## src/rtl/mc_control_unit.sv

```systemverilog
// mc_control_unit: multi-cycle control FSM for the CPU datapath.
// Decodes the IR opcode and steps each instruction through IF/ID/EXE/MEM/WB,
// driving the datapath write enables and mux selects for every state.
//
// Ports:
//   clk, reset (sync, active-low)   - clock and reset
//   op[5:0]                         - IR[31:26]
//   zero, sign                      - ALU result == 0, ALU result bit 31
//   PCWre, IRWre, RegWre            - PC / IR / register file write enables
//   InsMemRw                        - instruction memory read (always 1)
//   PcSrc[1:0], RegDst[1:0]         - next-PC select, destination register select
//   WrRegDSrc, ALUSrcB, ExtSel      - write-back source, ALU B source, extender mode
//   ALUOp[2:0]                      - ALU function
//   mRD, mWR, DBDataSrc             - data memory read/write, DB bus source
//   state[2:0], halted              - debug view of the FSM
module mc_control_unit #(
  parameter logic [5:0] OP_HALT = 6'b111111
) (
  input  logic       clk,
  input  logic       reset,
  input  logic [5:0] op,
  input  logic       zero,
  input  logic       sign,
  output logic       PCWre,
  output logic       IRWre,
  output logic       InsMemRw,
  output logic [1:0] PcSrc,
  output logic [1:0] RegDst,
  output logic       RegWre,
  output logic       WrRegDSrc,
  output logic       ALUSrcB,
  output logic       ExtSel,
  output logic [2:0] ALUOp,
  output logic       mRD,
  output logic       mWR,
  output logic       DBDataSrc,
  output logic [2:0] state,
  output logic       halted
);

  localparam logic [5:0] OP_ADD   = 6'b000000;
  localparam logic [5:0] OP_SUB   = 6'b000001;
  localparam logic [5:0] OP_OR    = 6'b010000;
  localparam logic [5:0] OP_AND   = 6'b010001;
  localparam logic [5:0] OP_SLT   = 6'b100110;
  localparam logic [5:0] OP_ADDI  = 6'b000010;
  localparam logic [5:0] OP_ORI   = 6'b010010;
  localparam logic [5:0] OP_SLTIU = 6'b100111;
  localparam logic [5:0] OP_SW    = 6'b110000;
  localparam logic [5:0] OP_LW    = 6'b110001;
  localparam logic [5:0] OP_BEQ   = 6'b110100;
  localparam logic [5:0] OP_BNE   = 6'b110101;
  localparam logic [5:0] OP_BLTZ  = 6'b110110;
  localparam logic [5:0] OP_J     = 6'b111000;
  localparam logic [5:0] OP_JR    = 6'b111001;
  localparam logic [5:0] OP_JAL   = 6'b111010;

  typedef enum logic [2:0] {
    S_IF     = 3'b000,
    S_ID     = 3'b001,
    S_EXE_LS = 3'b010,
    S_MEM    = 3'b011,
    S_WB_LD  = 3'b100,
    S_EXE_BR = 3'b101,
    S_EXE_AL = 3'b110,
    S_WB_AL  = 3'b111
  } state_t;

  state_t curState;
  logic   isRType;
  logic   isImm;
  logic   isJump;

  assign state    = curState;
  assign InsMemRw = 1'b1;

  always_comb begin
    isRType = (op == OP_ADD) || (op == OP_SUB) || (op == OP_OR) ||
              (op == OP_AND) || (op == OP_SLT);
    isImm   = (op == OP_ADDI) || (op == OP_ORI) || (op == OP_SLTIU);
    isJump  = (op == OP_J) || (op == OP_JR) || (op == OP_JAL);
  end

  // HALT has no encoding of its own: it is ID with the halted flag set.
  always_ff @(posedge clk) begin
    if (!reset) begin
      curState <= S_IF;
      halted   <= 1'b0;
    end else begin
      case (curState)
        S_IF: curState <= S_ID;
        S_ID: begin
          if (!halted) begin
            if (op == OP_HALT)
              halted <= 1'b1;
            else if (op == OP_BEQ || op == OP_BNE || op == OP_BLTZ)
              curState <= S_EXE_BR;
            else if (op == OP_LW || op == OP_SW)
              curState <= S_EXE_LS;
            else if (isRType || isImm)
              curState <= S_EXE_AL;
            else
              curState <= S_IF;
          end
        end
        S_EXE_AL: curState <= S_WB_AL;
        S_WB_AL:  curState <= S_IF;
        S_EXE_BR: curState <= S_IF;
        S_EXE_LS: curState <= S_MEM;
        S_MEM:    curState <= (op == OP_SW) ? S_IF : S_WB_LD;
        S_WB_LD:  curState <= S_IF;
        default:  curState <= S_IF;
      endcase
    end
  end

  always_comb begin
    PCWre     = 1'b0;
    IRWre     = 1'b0;
    RegWre    = 1'b0;
    mRD       = 1'b0;
    mWR       = 1'b0;
    PcSrc     = 2'b00;
    RegDst    = 2'b01;
    WrRegDSrc = 1'b1;
    ALUSrcB   = 1'b0;
    ExtSel    = 1'b1;
    ALUOp     = 3'b000;
    DBDataSrc = 1'b0;

    case (curState)
      S_IF: IRWre = 1'b1;
      S_ID: begin
        if (!halted && op != OP_HALT && !isRType && !isImm &&
            op != OP_LW && op != OP_SW &&
            op != OP_BEQ && op != OP_BNE && op != OP_BLTZ) begin
          // jumps and nops retire here
          PCWre = 1'b1;
          if (op == OP_J) begin
            PcSrc = 2'b11;
          end else if (op == OP_JR) begin
            PcSrc = 2'b10;
          end else if (op == OP_JAL) begin
            PcSrc     = 2'b11;
            RegWre    = 1'b1;
            RegDst    = 2'b00;
            WrRegDSrc = 1'b0;
          end
        end
      end
      S_EXE_AL, S_WB_AL: begin
        ALUSrcB = isImm;
        ExtSel  = (op != OP_ORI);
        case (op)
          OP_SUB:        ALUOp = 3'b001;
          OP_OR, OP_ORI: ALUOp = 3'b011;
          OP_AND:        ALUOp = 3'b100;
          OP_SLTIU:      ALUOp = 3'b101;
          OP_SLT:        ALUOp = 3'b110;
          default:       ALUOp = 3'b000;
        endcase
        if (curState == S_WB_AL) begin
          PCWre  = 1'b1;
          RegWre = 1'b1;
          RegDst = isRType ? 2'b10 : 2'b01;
        end
      end
      S_EXE_BR: begin
        PCWre = 1'b1;
        ALUOp = 3'b001;
        if ((op == OP_BEQ && zero) || (op == OP_BNE && !zero) ||
            (op == OP_BLTZ && sign))
          PcSrc = 2'b01;
      end
      S_EXE_LS: ALUSrcB = 1'b1;
      S_MEM: begin
        if (op == OP_SW) begin
          mWR   = 1'b1;
          PCWre = 1'b1;
        end else begin
          mRD = 1'b1;
        end
      end
      S_WB_LD: begin
        PCWre     = 1'b1;
        DBDataSrc = 1'b1;
        RegWre    = 1'b1;
      end
      default: ;
    endcase

    // reset low suppresses every write so an aborted instruction commits nothing
    if (!reset) begin
      PCWre  = 1'b0;
      IRWre  = 1'b0;
      RegWre = 1'b0;
      mRD    = 1'b0;
      mWR    = 1'b0;
    end
  end

  // isJump kept for readability of decode; referenced to keep it live
  logic unusedJump;
  assign unusedJump = isJump;

endmodule

```

## config.mk

```make
export PLATFORM = ihp-sg13g2
export DESIGN_NAME = mc_control_unit
export DESIGN_NICKNAME = d
export VERILOG_FILES = /design/src/rtl/mc_control_unit.sv
export SDC_FILE = /design/constraint.sdc
export NUM_CORES = 1
export LEC_CHECK = 0
export ABC_AREA = 1
export ABC_CLOCK_PERIOD_IN_PS = 2500
export BUFFER_PORTS_ARGS = -buffer_cell sg13g2_buf_2
export CELL_PAD_IN_SITES_DETAIL_PLACEMENT = 1
export CELL_PAD_IN_SITES_GLOBAL_PLACEMENT = 2
export CORE_AREA = 25 25 90 93
export CTS_BUF_LIST = sg13g2_buf_8 sg13g2_buf_16
export CTS_CLUSTER_DIAMETER = 200
export DETAILED_ROUTE_END_ITERATION = 12
export DIE_AREA = 0 0 115 118
export PLACE_DENSITY_LB_ADDON = 0.1
export SLEW_MARGIN = 20
export SYNTH_ARGS = -nofsm -noshare
export SYNTH_HDL_FRONTEND = slang
export SYNTH_SLANG_ARGS = --single-unit
export TNS_END_PERCENT = 100
```

## constraint.sdc

```tcl
create_clock -name clk -period 2.5 [get_ports clk]
set_clock_uncertainty 0.05 [all_clocks]
set_input_delay 0.125 -clock clk [delete_from_list [all_inputs] [get_ports clk]]
set_output_delay 0.125 -clock clk [all_outputs]
set_load 0.05 [all_outputs]
```

## After elaboration in Yosys (flattened, before gate mapping)

Index checks and enable logic that the tools add are counted.

- Equality and inequality tests: 32
- Mux-type cells: 50
- Reductions and logical operators: 34

Operators by type and width:

| operator | count |
|---|---|
| $eq A6 B6 Y1 const B | 11 |
| $ne A6 B6 Y1 const B | 6 |
| $mux W1 | 30 |
| $eq A6 B5 Y1 const B | 3 |
| $mux W3 | 6 |
| $pmux W3 S6 | 1 |
| $pmux W3 S5 | 1 |
| $eq A3 B3 Y1 const B | 4 |
| $logic_or A1 B1 Y1 | 12 |
| $mux W2 | 6 |
| $logic_and A1 B1 Y1 | 11 |
| $pmux W2 S2 | 2 |
| $eq A3 B2 Y1 const B | 2 |
| $eq A6 B1 Y1 const B | 1 |
| $eq A6 B2 Y1 const B | 1 |
| $logic_not A6 Y1 | 1 |
| $ne A6 B5 Y1 const B | 1 |
| $pmux W3 S2 | 1 |
| $reduce_or A2 Y1 | 3 |
| $logic_not A1 Y1 | 4 |
| $ne A2 B2 Y1 const B | 2 |
| $pmux W1 S4 | 1 |
| $eq A3 B1 Y1 const B | 1 |
| $logic_not A3 Y1 | 1 |
| other kinds (4) | 4 |

- Bits in registers: 4
- Input bits: 10
- Output and inout port bits: 21
- Logic and storage cells: 118

## Longest topological paths before layout

Gate-level depths: netlist (run 1).

- Word-level depth: 16
- Depth in mapped cells: 8
- Gate-level depth less buffers: 8

## Worst setup path before layout (run 1)

No wires, ideal clock.

- Path kind: register to output
- From: register curState[0] (netlist: state[0])
- To: output port PcSrc[1]
- Arrival: 1,329 ps
- Data required time: 2,325 ps
- Setup slack: 996 ps
- Cell stages (with the launch flop): 9
- Cells stage by stage: dfrbpq_1 -> inv_4 -> nor2_2 -> inv_2 -> nor2_2 -> nand2_2 -> nor2_2 -> nand3_1 -> nor3_1

- Longest elaborated chain between the ends: 2
- Elaborated cells between the ends (all ways): 3
- Classes of those cells: eq/ne (2); mux (1)

Ends and longest elaborated chain:

| item | RTL line | RTL |
|---|---|---|
| start, declared | 69 | `state_t curState;` |
| start signal, assigned | 110 | `S_MEM: curState <= (op == OP_SW) ? S_IF : S_WB_LD;` |
| $eq A3 B3 Y1 or $eq A3 B1 Y1 (tied branches) | 131 | `case (curState)` |
| $pmux W2 S2 (*) | 131 |  |
| end, declared | 27 | `output logic [1:0] PcSrc,` |

Mark *: on every way between the ends. The rest lies on a longest branch, timed or not.

## Worst setup path after layout (run 1)

- From: register curState[0] (netlist: state[0])
- To: output port RegWre

- Longest elaborated chain between the ends: 4
- Elaborated cells between the ends (all ways): 8
- Classes of those cells: eq/ne (4); mux (3); reduce/logical (1)

Ends and longest elaborated chain:

| item | RTL line | RTL |
|---|---|---|
| $eq A3 B3 Y1, on equally long branches | 131, 162 |  |
| $mux W1 or $reduce_or A2 Y1 (tied branches) | 162, 131 |  |
| $pmux W1 S3 (*) | 131 |  |
| $mux W1 (*) | 193 | `if (!reset) begin` |
| end, declared | 29 | `output logic RegWre,` |

Marks and branches as above.

==> results of run 1 <==
[worst paths after layout]
kind	startpoint	to	slack [ns]	cells after the start
min reg2reg	halted$_SDFFE_PN0P_	halted$_SDFFE_PN0P_	0.31	2
max	state[0]$_SDFFE_PN0P_	RegWre	1.15	9
min	reset	halted$_SDFFE_PN0P_	0.14	3
max reg2reg	state[2]$_SDFFE_PN0P_	state[2]$_SDFFE_PN0P_	1.51	6
[worst max-delay path, cell delays in order, from the launching register on]
cell and delay [ns]:
dfrbpq_1 0.24, inv_4 0.05, nor2_2 0.05, inv_2 0.04, nor2_2 0.09, nand2_2 0.07, nor2_2 0.07, nand4_1 0.16
a21oi_1 0.11, buf_2 0.17
[metrics by stage]
stage / instances / instance area (um^2) / setup slack, ns / util [%] / hold WS [ns]
final: 144 / 1440 / 1.15 / 34.9 / 0.143
after global routing: 144 / 1440 / 1.00 / 34.9 / 0.139
after global placement: 141 / 1370 / 1.31 / 33.2 / 0.274
after CTS: 144 / 1440 / 1.12 / 34.9 / 0.135
after floorplan: 113 / 1120 / 0.996 / - / 0.162
after detailed placement: 141 / 1370 / 1.26 / 33.2 / 0.262
[cell families (layout without fill, tap and decap cells)]
kind of cell / after synthesis / count (layout) / share of synthesized area, %
AND/OR/NAND/NOR: 71 / 71 / 58.0
buffers and inverters: 21 / 52 / 12.4
AO/OA/AOI/OAI: 11 / 11 / 9.62
flip-flops: 4 / 4 / 17.9
other: 1 / 5 / 0.663
XOR/XNOR: 1 / 1 / 1.33
[metal layers]
metal | up-vias | GRT usage [%]
Metal1 | 417 | -
Metal5 | - | 0
Metal4 | 0 | 0
Metal3 | 6 | 5.61
Metal2 | 339 | 8.73
[layout make-up]
type	instances	share of cell area, %
Multi-Input combinational cell	83	52.3
Tie cell	5	2.52
Sequential cell	4	13.6
Inverter	19	7.92
Clock buffer	3	4.91
Timing Repair Buffer	30	18.7
[power by group]
group	switching, mW	internal, mW
combinational	0.0445	0.0196
sequential	0.00294	0.0905
clock	0.0233	0.0877
[state kept, by name, summed over array words and instances (netlist names)]
register,flops
halted,1
state,3
[cell usage in the layout, fill, tap and decap left out]
master,count
a21o_1,1
a21oi_1,5
a22oi_1,1
and2_1,2
buf_1,1
buf_2,29
buf_8,3
dfrbpq_1,4
inv_1,15
inv_2,3
inv_4,1
nand2_1,17
nand2_2,4
nand2b_1,1
nand2b_2,1
nand3_1,9
nand3b_1,1
nand4_1,5
nor2_1,15
nor2_2,6
nor2b_2,1
nor3_1,7
nor3_2,1
nor4_1,1
o21ai_1,4
tiehi,5
xor2_1,1
==> impl_metrics.sql, run 1 <==
INSERT INTO impl_metrics (metric_group, metric, value, unit) VALUES
('run_status', 'outcome', 'completed', ''),
('detailed_routing', 'firstDrtPassIters', '4', ''),
('timing', 'hold_viol_final', '0', ''),
('detailed_routing', 'finalWirelength', '3.29', 'mm'),
('run', 'cap_viol_max_count', '0', ''),
('synthesis', 'yosys.area.top_type_share', '17.9', '%'),
('clocking', 'clk_transition_reported_paths', '0.02', 'ns'),
('power_and_ir_drop', 'p_per_area', '186', 'nW/um^2'),
('detailed_routing', 'detail_route.iter0.violations', '16', ''),
('synthesis', 'postSynth.topFlopCell', 'dfrbpq_1', ''),
('clocking', 'maximum_level_of_the_cts_h_tree', '1', ''),
('timing', 'period_minus_slack', '1.35', 'ns'),
('clocking', 'postCtsSetupRepairBufs', '0', ''),
('synthesis', 'ys_seq_elements', '4', ''),
('detailed_routing', 'drc', '0', ''),
('synthesis', 'syn-instance-count', '109', ''),
('layout', 'area_growth_syn_to_layout', '31.8', '%'),
('detailed_routing', 'post_drt_wl_per_cell', '22.9', 'um'),
('setup_path', 'cp.arrival', '1.17', 'ns'),
('grt', 'globalRouteTotalUtil', '3.51', '%'),
('floorplan', 'floorplan.tapcells', '0', ''),
('setup_path', 'crit_type', 'flip-flop to output pin', ''),
('clocking', 'clock-sinks', '4', ''),
('detailed_routing', 'vias', '762', ''),
('synthesis', 'syn_area_per_cell', '10.0', 'um^2'),
('layout', 'antenna_cells_inserted', '0', ''),
('floorplan', 'fp.coreArea', '4130', 'um^2'),
('power_and_ir_drop', 'p_leak', '157', 'nW'),
('timing', 'max_freq', '743', 'MHz'),
('clocking', 'cts_buf_count', '3', ''),
('timing', 'rsz0062_at_grt', 'no', ''),
('floorplan', 'placement_rows', '17', ''),
('synthesis', 'synth.largest_area_cell', 'dfrbpq_1', ''),
('setup_path', 'timing.critical_path.from_type', 'flip-flop', ''),
('grt', 'gr-total-overflow', '0', ''),
('setup_path', 'cp.required', '2.33', 'ns'),
('placement', 'detailed_place_hpwl', '2.89', 'mm'),
('synthesis', 'post_synthesis_instance_area', '1090', 'um^2'),
('clocking', 'hold_buffers', '0', ''),
('timing', 'report.final.slew_viol_count', '0', ''),
('floorplan', 'floorplan.initialDensity', '26.5', '%'),
('power_and_ir_drop', 'power.ir.vdd_worst', '1.03', 'mV'),
('timing', 'finalSetupViolations', '0', ''),
('timing', 'setup_tns', '0', 'ns'),
('detailed_routing', 'dr_wl_metal3', '1.52', 'mm'),
('grt', 'largest_net_degree_at_the_start_of_global_routing', '9', ''),
('detailed_routing', 'routed-wl-metal4', '30', 'um'),
('placement', 'place_congestion', '0.497', ''),
('floorplan', 'die_x', '115', 'um'),
('synthesis', 'ys_types', '26', ''),
('timing', 'max_slew_headroom_at_the_worst_pin', '93.1', '%'),
('clocking', 'clk_root_buffer_cell', 'buf_8', ''),
('synthesis', 'post_synth_most_frequent_cells', 'nand2_1 (17), inv_1 (15), nor2_1 (15), nand3_1 (9), nor3_1 (7)', ''),
('synthesis', 'synthTopCellsByArea', 'dfrbpq_1 (18%), nand2_1 (11%), nor2_1 (10%)', ''),
('grt', 'grt_pass1_wl', '5.05', 'mm'),
('clocking', 'clock_tree.buffer_depth', '2', ''),
('timing', 'pins_over_their_fanout_limit', '0', ''),
('synthesis', 'yosysWarnings', '1', ''),
('grt', 'number_of_antenna_violations_at_the_first_check_in_global_routing', '0', ''),
('layout', 'final-seq-area', '196', 'um^2'),
('clocking', 'cells_resized_by_post_cts_repair', '0', ''),
('layout', 'layout-drive-gt1-share', '34.0', '%'),
('setup_path', 'timing.critical_path.fanout_max', '6', ''),
('layout', 'finalNetCount', '156', ''),
('power_and_ir_drop', 'totalPowerFinal', '269', 'uW'),
('floorplan', 'top_level_ports', '31', ''),
('synthesis', 'synth_sequential_area_ratio', '17.9', '%'),
('grt', 'grt_pass1_vias', '839', ''),
('synthesis', 'yosysMostFrequentCell', 'nand2_1', ''),
('layout', 'area_occupied_by_multi_input_gates', '755', 'um^2'),
('timing', 'timing_worst_slew_pin_value', '0.172', 'ns'),
('detailed_routing', 'wirelength_metal2', '1.75', 'mm'),
('hold_path', 'hp-class', 'input pin to flip-flop', ''),
('floorplan', 'die_y', '118', 'um'),
('clocking', 'clock_tree_from_tritoncts', 'built', ''),
('timing', 'final_min_period_over_clock_period', '53.8', '%'),
('clocking', 'worst_skew_pair.late_latency', '0.12', 'ns'),
('layout', 'fillerInstances', '354', ''),
('detailed_routing', 'antenna_left', '0', ''),
('detailed_routing', 'viasPerCell', '5.29', ''),
('placement', 'placement.io_buffers', '29', ''),
('setup_path', 'critical_path.endpoint_type', 'output pin', ''),
('detailed_routing', 'top_signal_layer_used', 'Metal4', ''),
('floorplan', 'die_area', '13600', 'um^2');
Note: power is estimated with default switching activity, not from simulation.
==> inputs of run 2 (changes only) <==
Settings changed: ABC_AREA 1 to 0, ABC_CLOCK_PERIOD_IN_PS 2500 to 1400, CORE_AREA 25 25 90 93 to 25 25 91 94, DIE_AREA 0 0 115 118 to 0 0 116 119.
Clock period 2.5 ns to 1.4 ns, I/O delays scaled along.
==> impl_metrics.sql, run 2 <==
INSERT INTO impl_metrics (metric_group, metric, value, unit) VALUES
('run_status', 'outcome', 'completed', ''),
('timing', 'hold_slack', '0.116', 'ns'),
('setup_path', 'cp.arrival', '1.18', 'ns'),
('floorplan', 'die_x', '116', 'um'),
('timing', 'setup_tns', '0', 'ns'),
('power_and_ir_drop', 'power.ir.vdd_worst', '7.03', 'mV'),
('power_and_ir_drop', 'netsw', '121', 'uW'),
('detailed_routing', 'firstDrtPassIters', '4', ''),
('hold_path', 'hp-class', 'input pin to flip-flop', ''),
('placement', 'post-place-cells', '137', ''),
('synthesis', 'synth.largest_area_cell', 'dfrbpq_1', ''),
('timing', 'hold_viol_final', '0', ''),
('synthesis', 'yosysMostFrequentCell', 'nor2_1', ''),
('timing', 'report.final.slew_viol_count', '0', ''),
('detailed_routing', 'detail_route.iter0.violations', '25', ''),
('power_and_ir_drop', 'p_leak', '161', 'nW'),
('layout', 'area_growth_syn_to_layout', '34.7', '%'),
('placement', 'detailed_place_hpwl', '3.11', 'mm'),
('floorplan', 'die_area', '13800', 'um^2'),
('setup_path', 'timing.critical_path.fanout_max', '8', ''),
('grt', 'grt_pass1_wl', '5.41', 'mm'),
('timing', 'period_minus_slack', '1.30', 'ns'),
('clocking', 'clk_root_buffer_cell', 'buf_8', ''),
('grt', 'grt_pass1_vias', '833', ''),
('detailed_routing', 'vias', '779', ''),
('power_and_ir_drop', 'pwr-share-comb', '23.4', '%'),
('power_and_ir_drop', 'portion_of_total_power_attributed_to_sequential_cells', '34.9', '%'),
('synthesis', 'post_synth_most_frequent_cells', 'nor2_1 (12), o21ai_1 (11), inv_1 (10), nand2_1 (10), nor3_1 (7)', ''),
('run', 'cap_viol_max_count', '0', ''),
('power_and_ir_drop', 'totalPowerFinal', '479', 'uW'),
('detailed_routing', 'viasPerCell', '5.49', ''),
('synthesis', 'syn-instance-count', '102', ''),
('clocking', 'worst_skew_pair.late_latency', '0.12', 'ns'),
('power_and_ir_drop', 'p_sw_share', '25.3', '%'),
('layout', 'finish.cell_count_without_fillers', '142', ''),
('synthesis', 'yosys.area.top_type_share', '17.9', '%'),
('timing', 'max_slew_headroom_at_the_worst_pin', '91.6', '%'),
('clocking', 'clock-sinks', '4', ''),
('timing', 'pins_over_their_fanout_limit', '0', ''),
('setup_path', 'critical_path.endpoint_type', 'output pin', ''),
('layout', 'layout-drive-gt1-share', '26.8', '%'),
('layout', 'most-common-layout-cells', 'buf_2 (28), nor2_1 (12), inv_1 (11), o21ai_1 (11), nand2_1 (10)', ''),
('floorplan', 'top_level_ports', '31', ''),
('synthesis', 'synth_sequential_area_ratio', '17.9', '%'),
('placement', 'place_congestion', '0.480', ''),
('power_and_ir_drop', 'clkPwrFrac', '41.6', '%'),
('timing', 'timing_worst_slew_pin_value', '0.211', 'ns'),
('timing', 'max_freq', '771', 'MHz'),
('grt', 'number_of_antenna_violations_at_the_first_check_in_global_routing', '0', ''),
('synthesis', 'post_synthesis_instance_area', '1100', 'um^2'),
('layout', 'core_occupancy_in_the_finished_layout', '35.3', '%'),
('synthesis', 'postSynth.topFlopCell', 'dfrbpq_1', ''),
('synthesis', 'ys_types', '29', ''),
('detailed_routing', 'post_drt_wl_per_cell', '25.3', 'um'),
('power_and_ir_drop', 'cellInternalPower', '358', 'uW'),
('grt', 'gr-total-overflow', '0', ''),
('timing', 'rsz0062_at_grt', 'no', ''),
('clocking', 'maximum_level_of_the_cts_h_tree', '1', ''),
('synthesis', 'syn_area_per_cell', '10.8', 'um^2'),
('detailed_routing', 'antenna_left', '0', ''),
('synthesis', 'ys_seq_elements', '4', ''),
('floorplan', 'fp.coreArea', '4190', 'um^2'),
('grt', 'largest_net_degree_at_the_start_of_global_routing', '9', ''),
('synthesis', 'yosysWarnings', '1', ''),
('floorplan', 'floorplan.tapcells', '0', ''),
('clocking', 'cts_buf_count', '3', ''),
('floorplan', 'die_y', '119', 'um'),
('timing', 'finalSetupViolations', '0', ''),
('placement', 'placement.io_buffers', '29', ''),
('floorplan', 'placement_rows', '17', ''),
('layout', 'finalNetCount', '153', ''),
('setup_path', 'crit_type', 'flip-flop to output pin', ''),
('clocking', 'clk_transition_reported_paths', '0.02', 'ns'),
('detailed_routing', 'drc', '0', ''),
('detailed_routing', 'finalWirelength', '3.59', 'mm'),
('layout', 'antenna_cells_inserted', '0', ''),
('layout', 'most_common_library_cell_in_the_layout_ignoring_fill_and_taps', 'buf_2', ''),
('floorplan', 'floorplan.initialDensity', '26.2', '%'),
('layout', 'largest_register_ffs', '3', ''),
('setup_path', 'cp.required', '1.28', 'ns'),
('timing', 'final_min_period_over_clock_period', '92.7', '%'),
('synthesis', 'synthTopCellsByArea', 'dfrbpq_1 (18%), o21ai_1 (9.1%), nor2_1 (7.9%)', ''),
('clocking', 'hold_buffers', '0', ''),
('power_and_ir_drop', 'p_per_area', '324', 'nW/um^2'),
('setup_path', 'timing.critical_path.from_type', 'flip-flop', ''),
('clocking', 'clock_tree.buffer_depth', '2', ''),
('grt', 'globalRouteTotalUtil', '3.47', '%'),
('clocking', 'clock_tree_from_tritoncts', 'built', '');
-- run 2: logic make-up (layout without fill, tap and decap cells) --
kind of cell,count (synthesis),in the layout,share of synthesized area [%]
multiplexers,1,1,1.65
AO/OA/AOI/OAI,23,23,20.8
AND/OR/NAND/NOR,57,57,47.1
flip-flops,4,4,17.9
buffers and inverters,15,51,10.6
other,1,5,0.661
XOR/XNOR,1,1,1.32
-- run 2: path summary, 6_finish.rpt --
| check | from | to | slack, ns | cells past startpoint |
|---|---|---|---|---|
| min | reset | state[2]$_SDFFE_PN0P_ | 0.12 | 3 |
| min reg2reg | halted$_SDFFE_PN0P_ | halted$_SDFFE_PN0P_ | 0.30 | 2 |
| max | state[1]$_SDFFE_PN0P_ | RegWre | 0.10 | 6 |
| max reg2reg | state[1]$_SDFFE_PN0P_ | state[1]$_SDFFE_PN0P_ | 0.44 | 5 |
-- run 2: routing by layer --
layer	vias to the layer above	track usage [%]	wire (um)	share of wire (%)
Metal1	428	-	-	-
Metal2	351	8.32	1940	54
Metal3	0	5.84	1650	46
Metal4	0	0	0	0
Metal5	-	0	0	0
-- run 2: cell type report --
| cell class | instances | area [um^2] |
|---|---|---|
| timing repair buffer | 37 | 327 |
| fill | 348 | 2720 |
| multi-input combinational | 82 | 786 |
| tie | 5 | 36.3 |
| sequential | 4 | 200 |
| clock inverter | 1 | 5.44 |
| inverter | 10 | 54.4 |
| clock buffer | 3 | 70.8 |
-- run 2: power by group through the flow --
stage	combinational (mW)	clock [mW]	sequential (mW)
after CTS	0.113	0.203	0.167
after detailed placement	0.112	0	0.168
after global routing	0.124	0.210	0.168
final	0.112	0.200	0.167
after floorplan	0.0705	0	0.174
after global placement	0.113	0	0.168
-- run 2: timing repair --
item                                    4_1_cts  5_1_grt
setup buffers                                 0        1
gates resized for setup                       1        0
pin swaps                                     0        1
cloned                                        0        0
endpoints found under the setup margin        1        2
-- run 2: through the flow --
| step | area (um^2) | setup WS (ns) |
|---|---|---|
| 2_1_floorplan | 1140 | 0.00372 |
| 3_3_place_gp | 1390 | 0.185 |
| 3_5_place_dp | 1390 | 0.126 |
| 4_1_cts | 1470 | 0.0113 |
| 5_1_grt | 1480 | 0.0124 |
| 6_report | 1480 | 0.102 |
-- run 2: worst max-delay path: stages (launching register included) --
cell	delay (ns)
dfrbpq_2	0.22
nand2b_2	0.13
nor3_2	0.09
nand4_1	0.13
or4_2	0.28
a21oi_2	0.09
buf_4	0.13
==> inputs of run 3 (changes only) <==
Settings changed: ABC_CLOCK_PERIOD_IN_PS 1400 to 1700, CORE_AREA 25 25 91 94 to 25 25 89 92, DIE_AREA 0 0 116 119 to 0 0 114 117.
Clock period 1.4 ns to 1.7 ns, I/O delays scaled along.
==> impl_metrics.sql, run 3 (synthesized netlist as in run 2, its figures left out) <==
INSERT INTO impl_metrics (metric_group, metric, value, unit) VALUES
('hold_path', 'hp-class', 'input pin to flip-flop', ''),
('setup_path', 'critical_path.endpoint_type', 'output pin', ''),
('clocking', 'cts_buf_count', '3', ''),
('layout', 'most_common_library_cell_in_the_layout_ignoring_fill_and_taps', 'buf_2', ''),
('floorplan', 'fp.coreArea', '4070', 'um^2'),
('run_status', 'outcome', 'completed', ''),
('layout', 'area_growth_syn_to_layout', '31.4', '%'),
('setup_path', 'worst-r2r-setup-slack', '0.75', 'ns'),
('layout', 'antenna_cells_inserted', '0', ''),
('detailed_routing', 'antenna_left', '0', ''),
('timing', 'postLayoutSetupSlackWorst', '0.258', 'ns'),
('detailed_routing', 'finalWirelength', '3.51', 'mm'),
('power_and_ir_drop', 'clkPwrFrac', '42.7', '%'),
('detailed_routing', 'firstDrtPassIters', '4', ''),
('timing', 'hold_viol_final', '0', ''),
('timing', 'max_slew_headroom_at_the_worst_pin', '90.6', '%'),
('setup_path', 'setup.worst_path.start', 'state[1]$_SDFFE_PN0P_', ''),
('setup_path', 'cp.arrival', '1.31', 'ns'),
('setup_path', 'crit_type', 'flip-flop to output pin', ''),
('power_and_ir_drop', 'totalPowerFinal', '396', 'uW'),
('detailed_routing', 'vias', '800', ''),
('setup_path', 'regToRegStartpoint', 'state[0]$_SDFFE_PN0P_', ''),
('clocking', 'maximum_level_of_the_cts_h_tree', '1', ''),
('power_and_ir_drop', 'cellInternalPower', '291', 'uW'),
('detailed_routing', 'routed-wl-metal4', '10', 'um'),
('placement', 'dpl_cell_area', '1370', 'um^2'),
('setup_path', 'reg2reg_depth', '5', ''),
('layout', 'most-common-layout-cells', 'buf_2 (29), nor2_1 (12), o21ai_1 (11), inv_1 (10), nand2_1 (10)', ''),
('floorplan', 'placement_rows', '17', ''),
('floorplan', 'floorplan.tapcells', '0', ''),
('power_and_ir_drop', 'portion_of_total_power_attributed_to_sequential_cells', '34.5', '%'),
('timing', 'max_freq', '694', 'MHz'),
('placement', 'place_congestion', '0.517', ''),
('timing', 'finalSetupViolations', '0', ''),
('grt', 'globalRouteTotalUtil', '3.80', '%'),
('layout', 'layout-drive-gt1-share', '24.5', '%'),
('floorplan', 'floorplan.initialDensity', '27.0', '%'),
('timing', 'final_min_period_over_clock_period', '84.8', '%'),
('detailed_routing', 'dr_wl_metal3', '1.60', 'mm'),
('setup_path', 'rr_endpoint', 'state[2]$_SDFFE_PN0P_', ''),
('power_and_ir_drop', 'p_per_area', '275', 'nW/um^2'),
('clocking', 'clock_tree.buffer_depth', '2', ''),
('timing', 'report.final.slew_viol_count', '0', ''),
('layout', 'core_occupancy_in_the_finished_layout', '35.4', '%'),
('timing', 'rsz0062_at_grt', 'no', ''),
('grt', 'grt_pass1_vias', '869', ''),
('floorplan', 'die_y', '117', 'um'),
('grt', 'gr-total-overflow', '0', ''),
('placement', 'pre_cts_slack', '0.370', 'ns'),
('placement', 'placement.io_buffers', '29', ''),
('setup_path', 'cp.required', '1.56', 'ns'),
('floorplan', 'die_area', '13300', 'um^2'),
('timing', 'period_minus_slack', '1.44', 'ns'),
('clocking', 'worst_skew_pair.late_latency', '0.12', 'ns'),
('timing', 'timing_worst_slew_pin_value', '0.235', 'ns'),
('timing', 'setup_tns', '0', 'ns'),
('power_and_ir_drop', 'netsw', '105', 'uW'),
('layout', 'final_design_area_no_fill', '1440', 'um^2'),
('timing', 'pins_over_their_fanout_limit', '0', ''),
('grt', 'number_of_antenna_violations_at_the_first_check_in_global_routing', '0', ''),
('setup_path', 'timing.critical_path.fanout_max', '8', ''),
('clocking', 'clock_tree_from_tritoncts', 'built', ''),
('placement', 'post-place-cells', '136', ''),
('layout', 'finalNetCount', '151', ''),
('power_and_ir_drop', 'p_leak', '154', 'nW'),
('clocking', 'hold_buffers', '0', ''),
('layout', 'finish.cell_count_without_fillers', '139', ''),
('floorplan', 'top_level_ports', '31', ''),
('clocking', 'postCtsSetupRepairBufs', '0', ''),
('grt', 'grt_pass1_wl', '5.53', 'mm'),
('setup_path', 'critPathCapture', 'RegWre', ''),
('floorplan', 'die_x', '114', 'um'),
('power_and_ir_drop', 'power.ir.vdd_worst', '2.17', 'mV'),
('detailed_routing', 'drc', '0', ''),
('power_and_ir_drop', 'p_sw_share', '26.5', '%'),
('clocking', 'clk_transition_reported_paths', '0.02', 'ns'),
('placement', 'detailed_place_hpwl', '3.00', 'mm'),
('detailed_routing', 'wirelength_metal2', '1.90', 'mm'),
('detailed_routing', 'post_drt_wl_per_cell', '25.3', 'um'),
('clocking', 'clock-sinks', '4', ''),
('detailed_routing', 'detail_route.iter0.violations', '41', ''),
('clocking', 'cells_resized_by_post_cts_repair', '0', ''),
('layout', 'largest_register_ffs', '3', ''),
('clocking', 'clk_root_buffer_cell', 'buf_8', ''),
('setup_path', 'timing.critical_path.from_type', 'flip-flop', ''),
('run', 'cap_viol_max_count', '0', ''),
('timing', 'hold_slack', '0.120', 'ns'),
('detailed_routing', 'viasPerCell', '5.76', ''),
('grt', 'largest_net_degree_at_the_start_of_global_routing', '9', ''),
('power_and_ir_drop', 'pwr-share-comb', '22.8', '%');
[run 3: cell count changes in the layout (fill, tap and decap cells not counted), sizes merged]
cell	change
inv	-1
buf	-2
[run 3: layer usage]
metal,GRT usage [%],share of wire [%],vias to the layer above
Metal3,6.11,46,4
Metal4,0,0.28,0
Metal2,9.36,54,369
Metal5,0,0,-
Metal1,-,-,427
[run 3: final cells by class]
class,count,area [um^2]
fill,334,2630
tie,5,36.3
multi-input combinational,82,778
inverter,10,54.4
clock buffer,3,70.8
sequential,4,196
timing repair buffer,35,307
[run 3: worst min path at each step]
stage / startpoint / to / slack, ns / cells after the start
after global routing: reset / state[1]$_SDFFE_PN0P_ / 0.13 / 3
after global placement: reset / state[1]$_SDFFE_PN0P_ / 0.25 / 3
final: reset / state[1]$_SDFFE_PN0P_ / 0.12 / 3
after floorplan: reset / state[1]$_SDFFE_PN0P_ / 0.13 / 2
after detailed placement: reset / state[1]$_SDFFE_PN0P_ / 0.25 / 3
after CTS: reset / state[1]$_SDFFE_PN0P_ / 0.12 / 3
[run 3: power groups by stage]
stage,clock network (mW),logic [mW],registers (mW)
global route,0.179,0.101,0.137
global placement,0,0.0916,0.137
finish,0.169,0.0904,0.137
floorplan,0,0.0578,0.142
CTS,0.172,0.0910,0.137
detailed placement,0,0.0906,0.137
[run 3: worst max-delay path: stages, from the launching register on]
cell      delay, ns
dfrbpq_1       0.23
nand2b_2       0.17
nor3_2         0.10
nand4_1        0.19
or4_1          0.24
a21oi_1        0.09
buf_2          0.16
